==> config.mk <==
export PLATFORM = ihp-sg13g2
export DESIGN_NAME = demap_sequencer
export DESIGN_NICKNAME = d
export VERILOG_FILES = /design/src/rtl/demap_sequencer.sv
export SDC_FILE = /design/constraint.sdc
export NUM_CORES = 1
export LEC_CHECK = 0
export ABC_AREA = 1
export BUFFER_PORTS_ARGS = -buffer_cell sg13g2_buf_4
export CAP_MARGIN = 20
export CELL_PAD_IN_SITES_DETAIL_PLACEMENT = 0
export CELL_PAD_IN_SITES_GLOBAL_PLACEMENT = 1
export CORE_MARGIN = 22
export CORE_UTILIZATION = 35
export DETAILED_ROUTE_END_ITERATION = 12
export GPL_TIMING_DRIVEN = 0
export PLACE_DENSITY_LB_ADDON = 0.1
export SLEW_MARGIN = 40
export SYNTH_ARGS = -nofsm -noshare
export SYNTH_HDL_FRONTEND = slang
export SYNTH_SLANG_ARGS = --single-unit
==> constraint.sdc <==
create_clock -name clk -period 1.3 [get_ports clk]
set_clock_uncertainty 0.15 [all_clocks]
set_input_delay 0.26 -clock clk [delete_from_list [all_inputs] [get_ports clk]]
set_output_delay 0.26 -clock clk [all_outputs]
set_load 0.005 [all_outputs]
==> src/rtl/demap_sequencer.sv <==
// ============================================================================
// demap_sequencer : per-OFDM-symbol demapper controller and LSB-first bit serializer
// Optional feature macro: DEMAP_SYMCNT_EN (symbol counter + sticky start error)
// Revision: 1.0
// ============================================================================
`default_nettype none

module demap_sequencer #(
    parameter int NSC = 48
) (
    input  logic       clk,
    input  logic       rst_n,
    input  logic       start,
    input  logic [1:0] mod_in,
    input  logic       sc_valid,
    output logic       sc_ready,
    input  logic [7:0] sc_data,
    output logic [7:0] dm_x,
    output logic [1:0] dm_mod,
    input  logic [5:0] dm_bits,
    output logic       out_bit,
    output logic       out_valid,
    input  logic       out_ready,
    output logic       out_last,
    output logic       busy,
    output logic       done
`ifdef DEMAP_SYMCNT_EN
    ,
    output logic [15:0] sym_cnt,
    output logic [0:0]  err_start
`endif
);

    typedef enum logic [1:0] {
        IDLE  = 2'd0,
        LOAD  = 2'd1,
        CAPT  = 2'd2,
        SHIFT = 2'd3
    } state_t;

    localparam logic [5:0] LAST_SC = 6'(NSC - 1);

    state_t     state, state_nx;
    logic [1:0] mod_q;
    logic [7:0] x_q;
    logic [5:0] sh;
    logic [2:0] bit_cnt;
    logic [5:0] sc_cnt;
    logic       done_q;

    logic [2:0] nbpsc;
    logic [5:0] bit_mask;
    logic       last_bit, last_sc;
    logic       latch_mod, take_pt, capt, bit_inc, sc_inc, fin;

    always_comb begin
        case (mod_q)
            2'd0:    begin nbpsc = 3'd1; bit_mask = 6'b000001; end
            2'd1:    begin nbpsc = 3'd2; bit_mask = 6'b000011; end
            2'd2:    begin nbpsc = 3'd4; bit_mask = 6'b001111; end
            default: begin nbpsc = 3'd6; bit_mask = 6'b111111; end
        endcase
    end

    assign last_bit = (bit_cnt == nbpsc - 3'd1);
    assign last_sc  = (sc_cnt == LAST_SC);

    always_ff @(posedge clk or negedge rst_n) begin
        if (!rst_n) state <= IDLE;
        else        state <= state_nx;
    end

    always_comb begin
        state_nx  = state;
        sc_ready  = 1'b0;
        out_valid = 1'b0;
        out_bit   = 1'b0;
        out_last  = 1'b0;
        busy      = (state != IDLE);
        latch_mod = 1'b0;
        take_pt   = 1'b0;
        capt      = 1'b0;
        bit_inc   = 1'b0;
        sc_inc    = 1'b0;
        fin       = 1'b0;
        case (state)
            IDLE: begin
                if (start) begin
                    latch_mod = 1'b1;
                    state_nx  = LOAD;
                end
            end
            LOAD: begin
                sc_ready = 1'b1;
                if (sc_valid) begin
                    take_pt  = 1'b1;
                    state_nx = CAPT;
                end
            end
            CAPT: begin
                capt     = 1'b1;
                state_nx = SHIFT;
            end
            SHIFT: begin
                out_valid = 1'b1;
                out_bit   = sh[bit_cnt];
                out_last  = last_bit && last_sc;
                if (out_ready) begin
                    if (!last_bit) begin
                        bit_inc = 1'b1;
                    end else if (!last_sc) begin
                        sc_inc   = 1'b1;
                        state_nx = LOAD;
                    end else begin
                        fin      = 1'b1;
                        state_nx = IDLE;
                    end
                end
            end
            default: state_nx = IDLE;
        endcase
    end

    always_ff @(posedge clk or negedge rst_n) begin
        if (!rst_n) begin
            mod_q   <= 2'd0;
            x_q     <= 8'd0;
            sh      <= 6'd0;
            bit_cnt <= 3'd0;
            sc_cnt  <= 6'd0;
            done_q  <= 1'b0;
        end else begin
            done_q <= fin;
            if (latch_mod) begin
                mod_q  <= mod_in;
                sc_cnt <= 6'd0;
            end
            if (take_pt) x_q <= sc_data;
            if (capt) begin
                sh      <= dm_bits & bit_mask;
                bit_cnt <= 3'd0;
            end
            if (bit_inc) bit_cnt <= bit_cnt + 3'd1;
            if (sc_inc)  sc_cnt  <= sc_cnt + 6'd1;
        end
    end

    assign dm_x   = x_q;
    assign dm_mod = mod_q;
    assign done   = done_q;

`ifdef DEMAP_SYMCNT_EN
    // Counter steps on the same edge that raises done.
    always_ff @(posedge clk or negedge rst_n) begin
        if (!rst_n) begin
            sym_cnt   <= 16'd0;
            err_start <= 1'b0;
        end else begin
            if (fin) sym_cnt <= sym_cnt + 16'd1;
            if (start && (state != IDLE)) err_start <= 1'b1;
        end
    end
`endif

endmodule

`default_nettype wire

==> out/results.txt, run 1 <==
Syn_nets -> 174
Number of tapcells -> 0
Post-Syn Instances -> 153
Chip height -> 129 um
Grt total ovfl -> 0
Skew-Pair Late Insertion Delay -> 0.19 ns
Xor-xnor portion of the synthesized cell area -> 3.42%
Routed len/inst -> 24.3 um
Synth-to-Final Area Change -> 32.3%
Largest net degree at the start of global routing -> 9
Leakage -> 250 nW
Initial antenna violation count -> 0
Max Clk Rate -> 0.721 GHz
Non-filler instance count after layout -> 217
Seq/Total Area, Yosys -> 53.8%
Period utilization -> 107%
Reg2Reg Depth -> 8
Setup_tns -> -0.157 ns
Hold Fails Final Rpt -> 0
CP Class -> reg2out
Drt pass-1 iters -> 3
CTS tree -> built
Pwr Density -> 936 mW/mm^2
Horiz. Die Dim -> 129 um
Io pins -> 37
Failing checks -> setup timing
Critical path endpoint category -> primary output
Min cycle time layout -> 1.39 ns
Max-fanout violation count -> 0
Routing usage on Metal2 -> 11.8%
Clk slew on worst S/H paths -> 0.05 ns
Synth Register Bits -> 28
Worst R2R Start -> sc_cnt[0]
Commonest non-fill, non-tap cell in the layout -> buf_4
Critical Path, Cell by Cell -> buf_1 -> nand2_1 -> o21ai_1 -> nand3_1 -> a21oi_2 -> buf_4
Core area -> 0.00707 mm^2
Num Clock Sinks -> 28
Drt via density -> 5.48
Post-synthesis compound-gate area fraction -> 5.69%
VDD IR max -> 17.4 mV
Least-Margin Pin Slew -> 0.243 ns
Global-route Metal4 utilization -> 0%
Run status -> finished with violations
Worst Setup EP -> out_bit
Synth unique cells -> 23
Drt first-iter violations -> 48
Hold buffer count at CTS -> 0
CP Data Arrival Time -> 0.98 ns
Area of the multi-input gates -> 0.00109 mm^2
Mapped Area -> 0.00255 mm^2
Worst path bufs/invs -> 2
Max cap viols -> 0
Worst min-delay path class -> in2reg
Final setup violation count -> 2
Syn avg cell area -> 16.6 um^2
CTS root buffer -> buf_4
Die area -> 0.0167 mm^2
Final total power -> 3.15 mW
Setup ws final -> -0.0869 ns
Vias -> 1190
FF+latch area -> 0.00138 mm^2
FP Rows -> 22
Crit path max-delay family -> flip-flops
Crit path max fanout -> 6
HPWL after DPL -> 4050 um
Post-synthesis simple-gate area fraction -> 25.5%
Register-to-register setup slack -> 0.09 ns
Mux share of post-synthesis cell area -> 7.19%
Total GRT Usage -> 4.58%
H-tree depth -> 2
Metal3 Use GR -> 7.10%
Nets@finish -> 240
Most frequent cells in the layout -> 42 x buf_4, 27 x nand3_1, 22 x dfrbpq_1
Critical Path Start Type -> register
CTS Buf Count -> 5
Antenna-violating nets left -> 0
WL final -> 5270 um
Fin. max-slew vios -> 0
Busiest grt layer -> Metal2
Setup crit start -> bit_cnt[0]
Placed Cells -> 196
Max Root-Sink Buffers -> 2
Largest family of logic cells by synthesized area -> simple AND/OR/NAND/NOR gates
Worst EP required -> 0.89 ns
Ys Warns -> 1
CP peak stage delay -> 0.24 ns
Initial Util -> 36.1%
DRC viols -> 0
Capture point of the worst reg-to-reg path -> sc_cnt[0]
Instance count on the critical path -> 6
Antenna cells -> 0
Share of layout cells above drive strength 1 -> 32.3%
RSZ-0062 raised after global routing -> yes
First-pass GRT wire length -> 8270 um
Number of fill cells in the layout -> 432
Vias in the first global route -> 1275
Gpl congestion -> 0.502
CP max stage cell -> dfrbpq_2
Worst slew margin -> 90.3%
Input/output buffers -> 36
-- through the flow --
stage	hold slack, ns	utilization, %	setup slack [ns]	area [um^2]
4_1_cts	0.0791	46.9	-0.0965	3310
2_1_floorplan	0.118	-	0.162	2550
6_report	0.0842	47.7	-0.0869	3370
5_1_grt	0.0675	47.7	-0.163	3370
3_5_place_dp	0.133	44.2	-0.109	3120
3_3_place_gp	0.132	43.5	-0.0166	3070
-- sequential cells by signal (all words and copies together), names as in the netlist --
register,count
dm_mod,2
sc_cnt,6
done,1
state,2
dm_x,8
sh,6
bit_cnt,3
-- how the worst min path moves through the flow --
stage                    from     to  slack (ns)  cells past startpoint
finish              out_ready   done        0.08                      2
global route        out_ready   done        0.07                      2
CTS                 out_ready   done        0.08                      2
detailed placement      sh[1]  sh[1]        0.13                      2
global placement        sh[1]  sh[1]        0.13                      2
floorplan               sh[1]  sh[1]        0.12                      2
-- synth_stat cells --
| cell | number | area [um^2] |
|---|---|---|
| dfrbpq_1 | 28 | 1370 |
| nand3_1 | 27 | 245 |
| nand2_1 | 22 | 160 |
| inv_1 | 15 | 81.6 |
| nor2_1 | 10 | 72.6 |
| mux2_1 | 9 | 163 |
| o21ai_1 | 8 | 72.6 |
| nand2b_1 | 4 | 36.3 |
| xnor2_1 | 4 | 58.1 |
| a21oi_1 | 3 | 27.2 |
| a22oi_1 | 3 | 32.5 |
| inv_2 | 3 | 21.8 |
| nor2_2 | 3 | 32.7 |
| nand2_2 | 2 | 21.8 |
| nor2b_1 | 2 | 18.1 |
| nor2b_2 | 2 | 25.4 |
| xor2_1 | 2 | 29.0 |
| a21o_1 | 1 | 12.7 |
| and2_1 | 1 | 9.07 |
| and3_1 | 1 | 12.7 |
| buf_1 | 1 | 7.26 |
| mux2_2 | 1 | 20.0 |
| nor3_2 | 1 | 16.3 |
-- layout make-up --
type | count | area share, %
flip-flops and latches | 28 | 41.0
multi-input cells | 106 | 32.2
repair buffers | 59 | 21.2
inverters | 18 | 3.18
clock buffers | 5 | 2.15
plain buffers | 1 | 0.215
-- cells by family (layout without fill, tap and decap cells) --
| logic type | count (synthesis) | count (layout) |
|---|---|---|
| buffers and inverters | 19 | 83 |
| XOR/XNOR | 6 | 6 |
| AND/OR/NAND/NOR | 75 | 75 |
| multiplexers | 10 | 10 |
| flip-flops | 28 | 28 |
| AO/OA/AOI/OAI | 15 | 15 |
-- layer usage --
| metal | share of wire, % | up-vias | wire length, um |
|---|---|---|---|
| Metal1 | - | 660 | - |
| Metal2 | 56 | 523 | 2970 |
| Metal3 | 42 | 7 | 2230 |
| Metal4 | 1.2 | 0 | 65 |
| Metal5 | 0 | - | 0 |
-- power by group --
part           total (mW)  internal (mW)  switching, mW
clock               0.320          0.143          0.177
combinational        1.09          0.595          0.491
sequential           1.75           1.60          0.155
total                3.15           2.33          0.822
-- timing repair --
action,CTS,global route
pin swaps,6,4
setup endpoints to repair,8,18
gates resized for setup,7,9
setup buffers,12,4
Power figures use the tool's default switching activity.
==> run 2: changes to the inputs <==
Settings changed: CORE_ASPECT_RATIO set to 0.9, CORE_UTILIZATION 35 to 25.
==> run 2 against run 1 <==
- the run still ends with setup timing unresolved
- setup slack gained 0.0097 ns
- power grew 0.80%
- sequential power is essentially flat
- critical path depth is the same
- non-clock buffer count grew 2
- register-to-register slack is essentially flat
- sequential cell count is the same
- critical endpoint unchanged
- global-route usage shrank 1.0 points
- maximum frequency grew 0.71%
==> out/results.txt, run 2 (same netlist as run 1, synthesis figures left out) <==
Gpl congestion -> 0.502 (about the same)
Critical path endpoint category -> primary output (unchanged)
WL final -> 5420 um (was 5270 um)
Synth-to-Final Area Change -> 33.0% (was 32.3%)
Reg2Reg Depth -> 10 (was 8)
Skew-Pair Late Insertion Delay -> 0.20 ns (was 0.19 ns)
Setup ws final -> -0.0771 ns (was -0.0869 ns)
Largest net degree at the start of global routing -> 9 (unchanged)
Critical Path Start Type -> register (unchanged)
First-pass GRT wire length -> 8150 um (was 8270 um)
Routed len/inst -> 24.8 um (was 24.3 um)
Post-layout util -> 33.8% (was 47.7%)
CTS Buf Count -> 5 (unchanged)
Worst slew margin -> 90.4% (was 90.3%)
Drt pass-1 iters -> 4 (was 3)
Core area -> 0.0100 mm^2 (was 0.00707 mm^2)
Placed Cells -> 196 (unchanged)
Nets@finish -> 242 (was 240)
Max FFs per register -> 8 (unchanged)
H-tree depth -> 2 (unchanged)
Vias in the first global route -> 1256 (was 1275)
Clk slew on worst S/H paths -> 0.06 ns (was 0.05 ns)
Max Clk Rate -> 0.726 GHz (was 0.721 GHz)
HPWL after DPL -> 4190 um (was 4050 um)
FP Rows -> 25 (was 22)
Share of layout cells above drive strength 1 -> 33.3% (was 32.3%)
Die area -> 0.0210 mm^2 (was 0.0167 mm^2)
Drt first-iter violations -> 42 (was 48)
Non-filler instance count after layout -> 219 (was 217)
Number of tapcells -> 0 (unchanged)
Grt total ovfl -> 0 (unchanged)
Failing checks -> setup timing (unchanged)
Num Clock Sinks -> 28 (unchanged)
Leakage -> 431 nW (was 250 nW)
Least-Margin Pin Slew -> 0.241 ns (was 0.243 ns)
Final setup violation count -> 2 (unchanged)
Worst R2R Start -> bit_cnt[0] (was sc_cnt[0])
Initial antenna violation count -> 0 (unchanged)
Vias -> 1188 (was 1190)
Most frequent cells in the layout -> 41 x buf_4, 27 x nand3_1, 21 x dfrbpq_1 (was 42 x buf_4, 27 x nand3_1, 22 x dfrbpq_1)
Antenna-violating nets left -> 0 (unchanged)
Max cap viols -> 0 (unchanged)
Initial Util -> 25.4% (was 36.1%)
Hold Fails Final Rpt -> 0 (unchanged)
Place WS -> -0.134 ns (was -0.109 ns)
Min cycle time layout -> 1.38 ns (was 1.39 ns)
Worst EP required -> 0.89 ns (about the same)
HP Start -> out_ready (unchanged)
Final total power -> 3.18 mW (was 3.15 mW)
Commonest non-fill, non-tap cell in the layout -> buf_4 (unchanged)
Max Root-Sink Buffers -> 2 (unchanged)
Fin. max-slew vios -> 0 (unchanged)
Io pins -> 37 (unchanged)
Input/output buffers -> 36 (unchanged)
Max-fanout violation count -> 0 (unchanged)
Total GRT Usage -> 3.56% (was 4.58%)
Setup crit start -> bit_cnt[0] (unchanged)
Hold path depth -> 2 (unchanged)
Chip height -> 140 um (was 129 um)
CP Data Arrival Time -> 0.97 ns (was 0.98 ns)
Run status -> finished with violations (unchanged)
CTS tree -> built (unchanged)
Horiz. Die Dim -> 150 um (was 129 um)
Pwr Density -> 938 mW/mm^2 (was 936 mW/mm^2)
Crit path max fanout -> 6 (unchanged)
Period utilization -> 106% (was 107%)
Worst min-delay path class -> in2reg (unchanged)
CP Class -> reg2out (unchanged)
Drt via density -> 5.42 (was 5.48)
CTS root buffer -> buf_4 (unchanged)
VDD IR max -> 6.61 mV (was 17.4 mV)
Antenna cells -> 0 (unchanged)
Hold buffer count at CTS -> 0 (unchanged)
RSZ-0062 raised after global routing -> yes (unchanged)
DRC viols -> 0 (unchanged)
## run 2: cell count changes in the layout (fill, tap and decap cells not counted)
cell      change
inv_2         -2
and3_2        -1
inv_1         +2
buf_4         -1
dfrbpq_1      -1
buf_1         -1
nor2_2        +2
dfrbpq_2      +1
and3_1        +1
nor2_1        -2
buf_2         +4
## run 2: timing repair
| action | 4_1_cts | 5_1_grt |
|---|---|---|
| setup buffers | 14 | 4 |
| resized for setup | 10 | 9 |
| gates cloned | 0 | 0 |
| endpoints found under the setup margin | 8 | 14 |
| pin swaps | 5 | 4 |
## run 2: path summary, 6_finish.rpt
path	endpoint	slack (ns)
hold reg to reg	sh[1]	0.15
setup reg to reg	sc_cnt[0]	0.09
min in group asynchronous	sc_cnt[4]	0.30
max in group asynchronous	dm_x[1]	0.11
setup / recovery	out_bit	-0.08
hold / removal	done	0.07
## run 2: per-layer routing
metal / up-vias / global-route usage (%) / routed length [um]
Metal1: 664 / - / -
Metal2: 516 / 8.04 / 2680
Metal3: 8 / 6.36 / 2710
Metal4: 0 / 0 / 33
Metal5: - / 0 / 0
## run 2: power breakdown
| group | internal [mW] | switching [mW] |
|---|---|---|
| Clock | 0.143 | 0.194 |
| Sequential | 1.59 | 0.153 |
| Combinational | 0.606 | 0.490 |
## run 2: stage by stage
stage          instance area, um^2  TNS [ns]  hold slack [ns]
2_1_floorplan                 2550         0            0.118
3_3_place_gp                  3070    -0.182            0.135
3_5_place_dp                  3120     -1.25            0.134
4_1_cts                       3330    -0.154           0.0593
5_1_grt                       3390    -0.305           0.0537
6_report                      3390    -0.146           0.0704
## run 2: worst max-delay path, cell delays in order, from the launching register on
cell and delay, ns:
dfrbpq_2 0.23, buf_2 0.09, nor2_2 0.06, a22oi_1 0.08, a21o_1 0.14, a21oi_2 0.09, buf_8 0.09
## run 2: layout make-up
class                   instances  area (um^2)
plain buffers                   1         7.26
clock buffers                   5         72.6
fillers                       673         6640
inverters                      18          103
multi-input cells             106         1090
flip-flops and latches         28         1380
repair buffers                 61          729
==> run 3: changes to the inputs <==
Settings changed: CELL_PAD_IN_SITES_DETAIL_PLACEMENT 0 to unset, CELL_PAD_IN_SITES_GLOBAL_PLACEMENT 1 to unset, PLACE_DENSITY_LB_ADDON 0.1 to unset.
==> run 3 against run 2 <==
- the run still ends with setup timing unresolved
- register-to-register slack got worse by 0.11 ns
- die area did not move
- maximum frequency fell by 2.8%
- wire length fell by 0.68%
- sequential cell count did not move
- critical path type unchanged
- highest routed layer unchanged
==> out/results.txt, run 3 (same netlist as run 1, synthesis figures left out) <==
CP Data Arrival Time -> 1.01 ns (was 0.97 ns)
Most frequent cells in the layout -> 42 x buf_4, 28 x buf_1, 27 x nand3_1 (was 41 x buf_4, 27 x nand3_1, 21 x dfrbpq_1)
Chip height -> 140 um (unchanged)
Failing checks -> setup timing (unchanged)
Hold Fails Final Rpt -> 0 (unchanged)
Largest net degree at the start of global routing -> 9 (unchanged)
Global-route Metal4 utilization -> 0.0659% (was 0%)
HPWL after DPL -> 3990 um (was 4190 um)
First-pass GRT wire length -> 8390 um (was 8150 um)
Period utilization -> 109% (was 106%)
Critical Path, Cell by Cell -> nand2_2 -> buf_2 -> inv_4 -> nand2_2 -> nor2b_2 -> nor2b_2 -> and3_2 -> buf_8 (was buf_2 -> nor2_2 -> a22oi_1 -> a21o_1 -> a21oi_2 -> buf_8)
Register share of total power -> 54.8% (was 55.0%)
Metal3 Use GR -> 5.66% (was 6.36%)
Critical Path Start Type -> register (unchanged)
Sw Share -> 25.9% (was 26.3%)
Max-fanout violation count -> 0 (unchanged)
Placed Area -> 0.00313 mm^2 (was 0.00312 mm^2)
Clk slew on worst S/H paths -> 0.05 ns (was 0.06 ns)
Register-to-register setup slack -> -0.02 ns (was 0.09 ns)
CTS root buffer -> buf_4 (unchanged)
Gpl congestion -> 0.487 (was 0.502)
Power Internal -> 2.36 mW (was 2.34 mW)
CP max stage cell -> dfrbpq_2 (unchanged)
Nets@finish -> 252 (was 242)
Commonest non-fill, non-tap cell in the layout -> buf_4 (unchanged)
Crit path max fanout -> 4 (was 6)
Number of fill cells in the layout -> 658 (was 673)
Leakage -> 428 nW (was 431 nW)
Total GRT Usage -> 3.66% (was 3.56%)
Share of layout cells above drive strength 1 -> 33.2% (was 33.3%)
Worst path bufs/invs -> 3 (was 2)
Input/output buffers -> 36 (unchanged)
Max Root-Sink Buffers -> 2 (unchanged)
Final setup violation count -> 3 (was 2)
WL final -> 5390 um (was 5420 um)
Pwr Density -> 914 mW/mm^2 (was 938 mW/mm^2)
Skew-Pair Late Insertion Delay -> 0.19 ns (was 0.20 ns)
CP Class -> reg2out (unchanged)
Worst EP required -> 0.89 ns (about the same)
Min cycle time layout -> 1.42 ns (was 1.38 ns)
Initial Util -> 25.4% (unchanged)
Antenna-violating nets left -> 0 (unchanged)
Vias in the first global route -> 1311 (was 1256)
Area of the multi-input gates -> 0.00109 mm^2 (about the same)
Fin. max-slew vios -> 0 (unchanged)
FF+latch area -> 0.00138 mm^2 (unchanged)
Worst min-delay path class -> in2reg (unchanged)
Critical path endpoint category -> primary output (unchanged)
Setup ws final -> -0.116 ns (was -0.0771 ns)
Worst slew margin -> 90.6% (was 90.4%)
Run status -> finished with violations (unchanged)
Number of tapcells -> 0 (unchanged)
Core area -> 0.0100 mm^2 (unchanged)
H-tree depth -> 2 (unchanged)
Grt total ovfl -> 0 (unchanged)
Routed len/inst -> 23.5 um (was 24.8 um)
Horiz. Die Dim -> 150 um (unchanged)
RSZ-0062 raised after global routing -> yes (unchanged)
VDD IR max -> 6.08 mV (was 6.61 mV)
CTS tree -> built (unchanged)
Die area -> 0.0210 mm^2 (unchanged)
Busiest grt layer -> Metal2 (unchanged)
Drt via density -> 5.48 (was 5.42)
Clock power share -> 10.0% (was 10.6%)
Antenna cells -> 0 (unchanged)
Routing usage on Metal2 -> 9.31% (was 8.04%)
Max Clk Rate -> 0.706 GHz (was 0.726 GHz)
Synth-to-Final Area Change -> 36.8% (was 33.0%)
Initial antenna violation count -> 0 (unchanged)
FP Rows -> 25 (unchanged)
Vias -> 1255 (was 1188)
Least-Margin Pin Slew -> 0.235 ns (was 0.241 ns)
Io pins -> 37 (unchanged)
Num Clock Sinks -> 28 (unchanged)
Crit path max-delay family -> simple AND/OR/NAND/NOR gates (was compound AO/OA/AOI/OAI gates)
Drt first-iter violations -> 77 (was 42)
Drt pass-1 iters -> 4 (unchanged)
Post-Layout Inst Area -> 0.00349 mm^2 (was 0.00339 mm^2)
Setup_tns -> -0.222 ns (was -0.146 ns)
CTS Buf Count -> 5 (unchanged)
CP peak stage delay -> 0.22 ns (was 0.23 ns)
Switch Pwr -> 826 uW (was 836 uW)
DRC viols -> 0 (unchanged)
Max cap viols -> 0 (unchanged)
Max FFs per register -> 8 (unchanged)
Hold buffer count at CTS -> 0 (unchanged)
Combinational share of power -> 35.2% (was 34.5%)
run 3: cell types whose count changed in the layout (fill, tap and decap cells not counted), sizes merged:
cell  delta
buf     +10
run 3: path summary, 6_finish.rpt:
kind,startpoint,to,cells past startpoint
worst max-delay path,bit_cnt[0],out_last,8
worst min-delay path,dm_bits[3],sh[3],3
worst max register to register,bit_cnt[0],bit_cnt[2],13
worst min register to register,sh[1],sh[1],2
max in group asynchronous,rst_n,dm_x[2],3
min in group asynchronous,rst_n,dm_x[4],3
run 3: layer usage:
layer	share of wire [%]	wire length [um]
Metal4	2.2	120
Metal3	43	2300
Metal2	55	2970
Metal5	0	0
run 3: tightest hold or removal path: stages:
cell     delay [ns]
buf_4          0.06
nand3_1        0.04
o21ai_1        0.04
run 3: cell type report:
| type | instances | area share (%) |
|---|---|---|
| plain buffers | 1 | 0.208 |
| clock buffers | 5 | 2.08 |
| inverters | 18 | 3.12 |
| multi-input cells | 106 | 31.2 |
| flip-flops and latches | 28 | 39.7 |
| repair buffers | 71 | 23.7 |
run 3: repair_timing:
action	CTS	global route
hold endpoints to repair	0	0
resized for setup	12	12
pin swaps	3	5
setup endpoints to repair	5	15
setup buffers	25	6
run 3: stage by stage:
step           setup WS, ns  power (mW)  std cells  hold WS [ns]  util [%]
6_report             -0.116        3.19        229        0.0852      34.8
5_1_grt              -0.198        3.38        229        0.0688      34.8
4_1_cts             -0.0785        3.16        227        0.0751      34.2
3_5_place_dp        -0.0229        2.74        197         0.144      31.2
3_3_place_gp        -0.0130        2.70        189         0.132      30.6
2_1_floorplan         0.162        2.27        153         0.118         -
run 3: power groups by stage:
| stage | Clock [mW] | Combinational, mW | Sequential [mW] |
|---|---|---|---|
| 6_report | 0.317 | 1.12 | 1.75 |
| 3_3_place_gp | 0 | 0.937 | 1.77 |
| 4_1_cts | 0.332 | 1.08 | 1.75 |
| 2_1_floorplan | 0 | 0.538 | 1.73 |
| 3_5_place_dp | 0 | 0.976 | 1.77 |
| 5_1_grt | 0.359 | 1.25 | 1.78 |
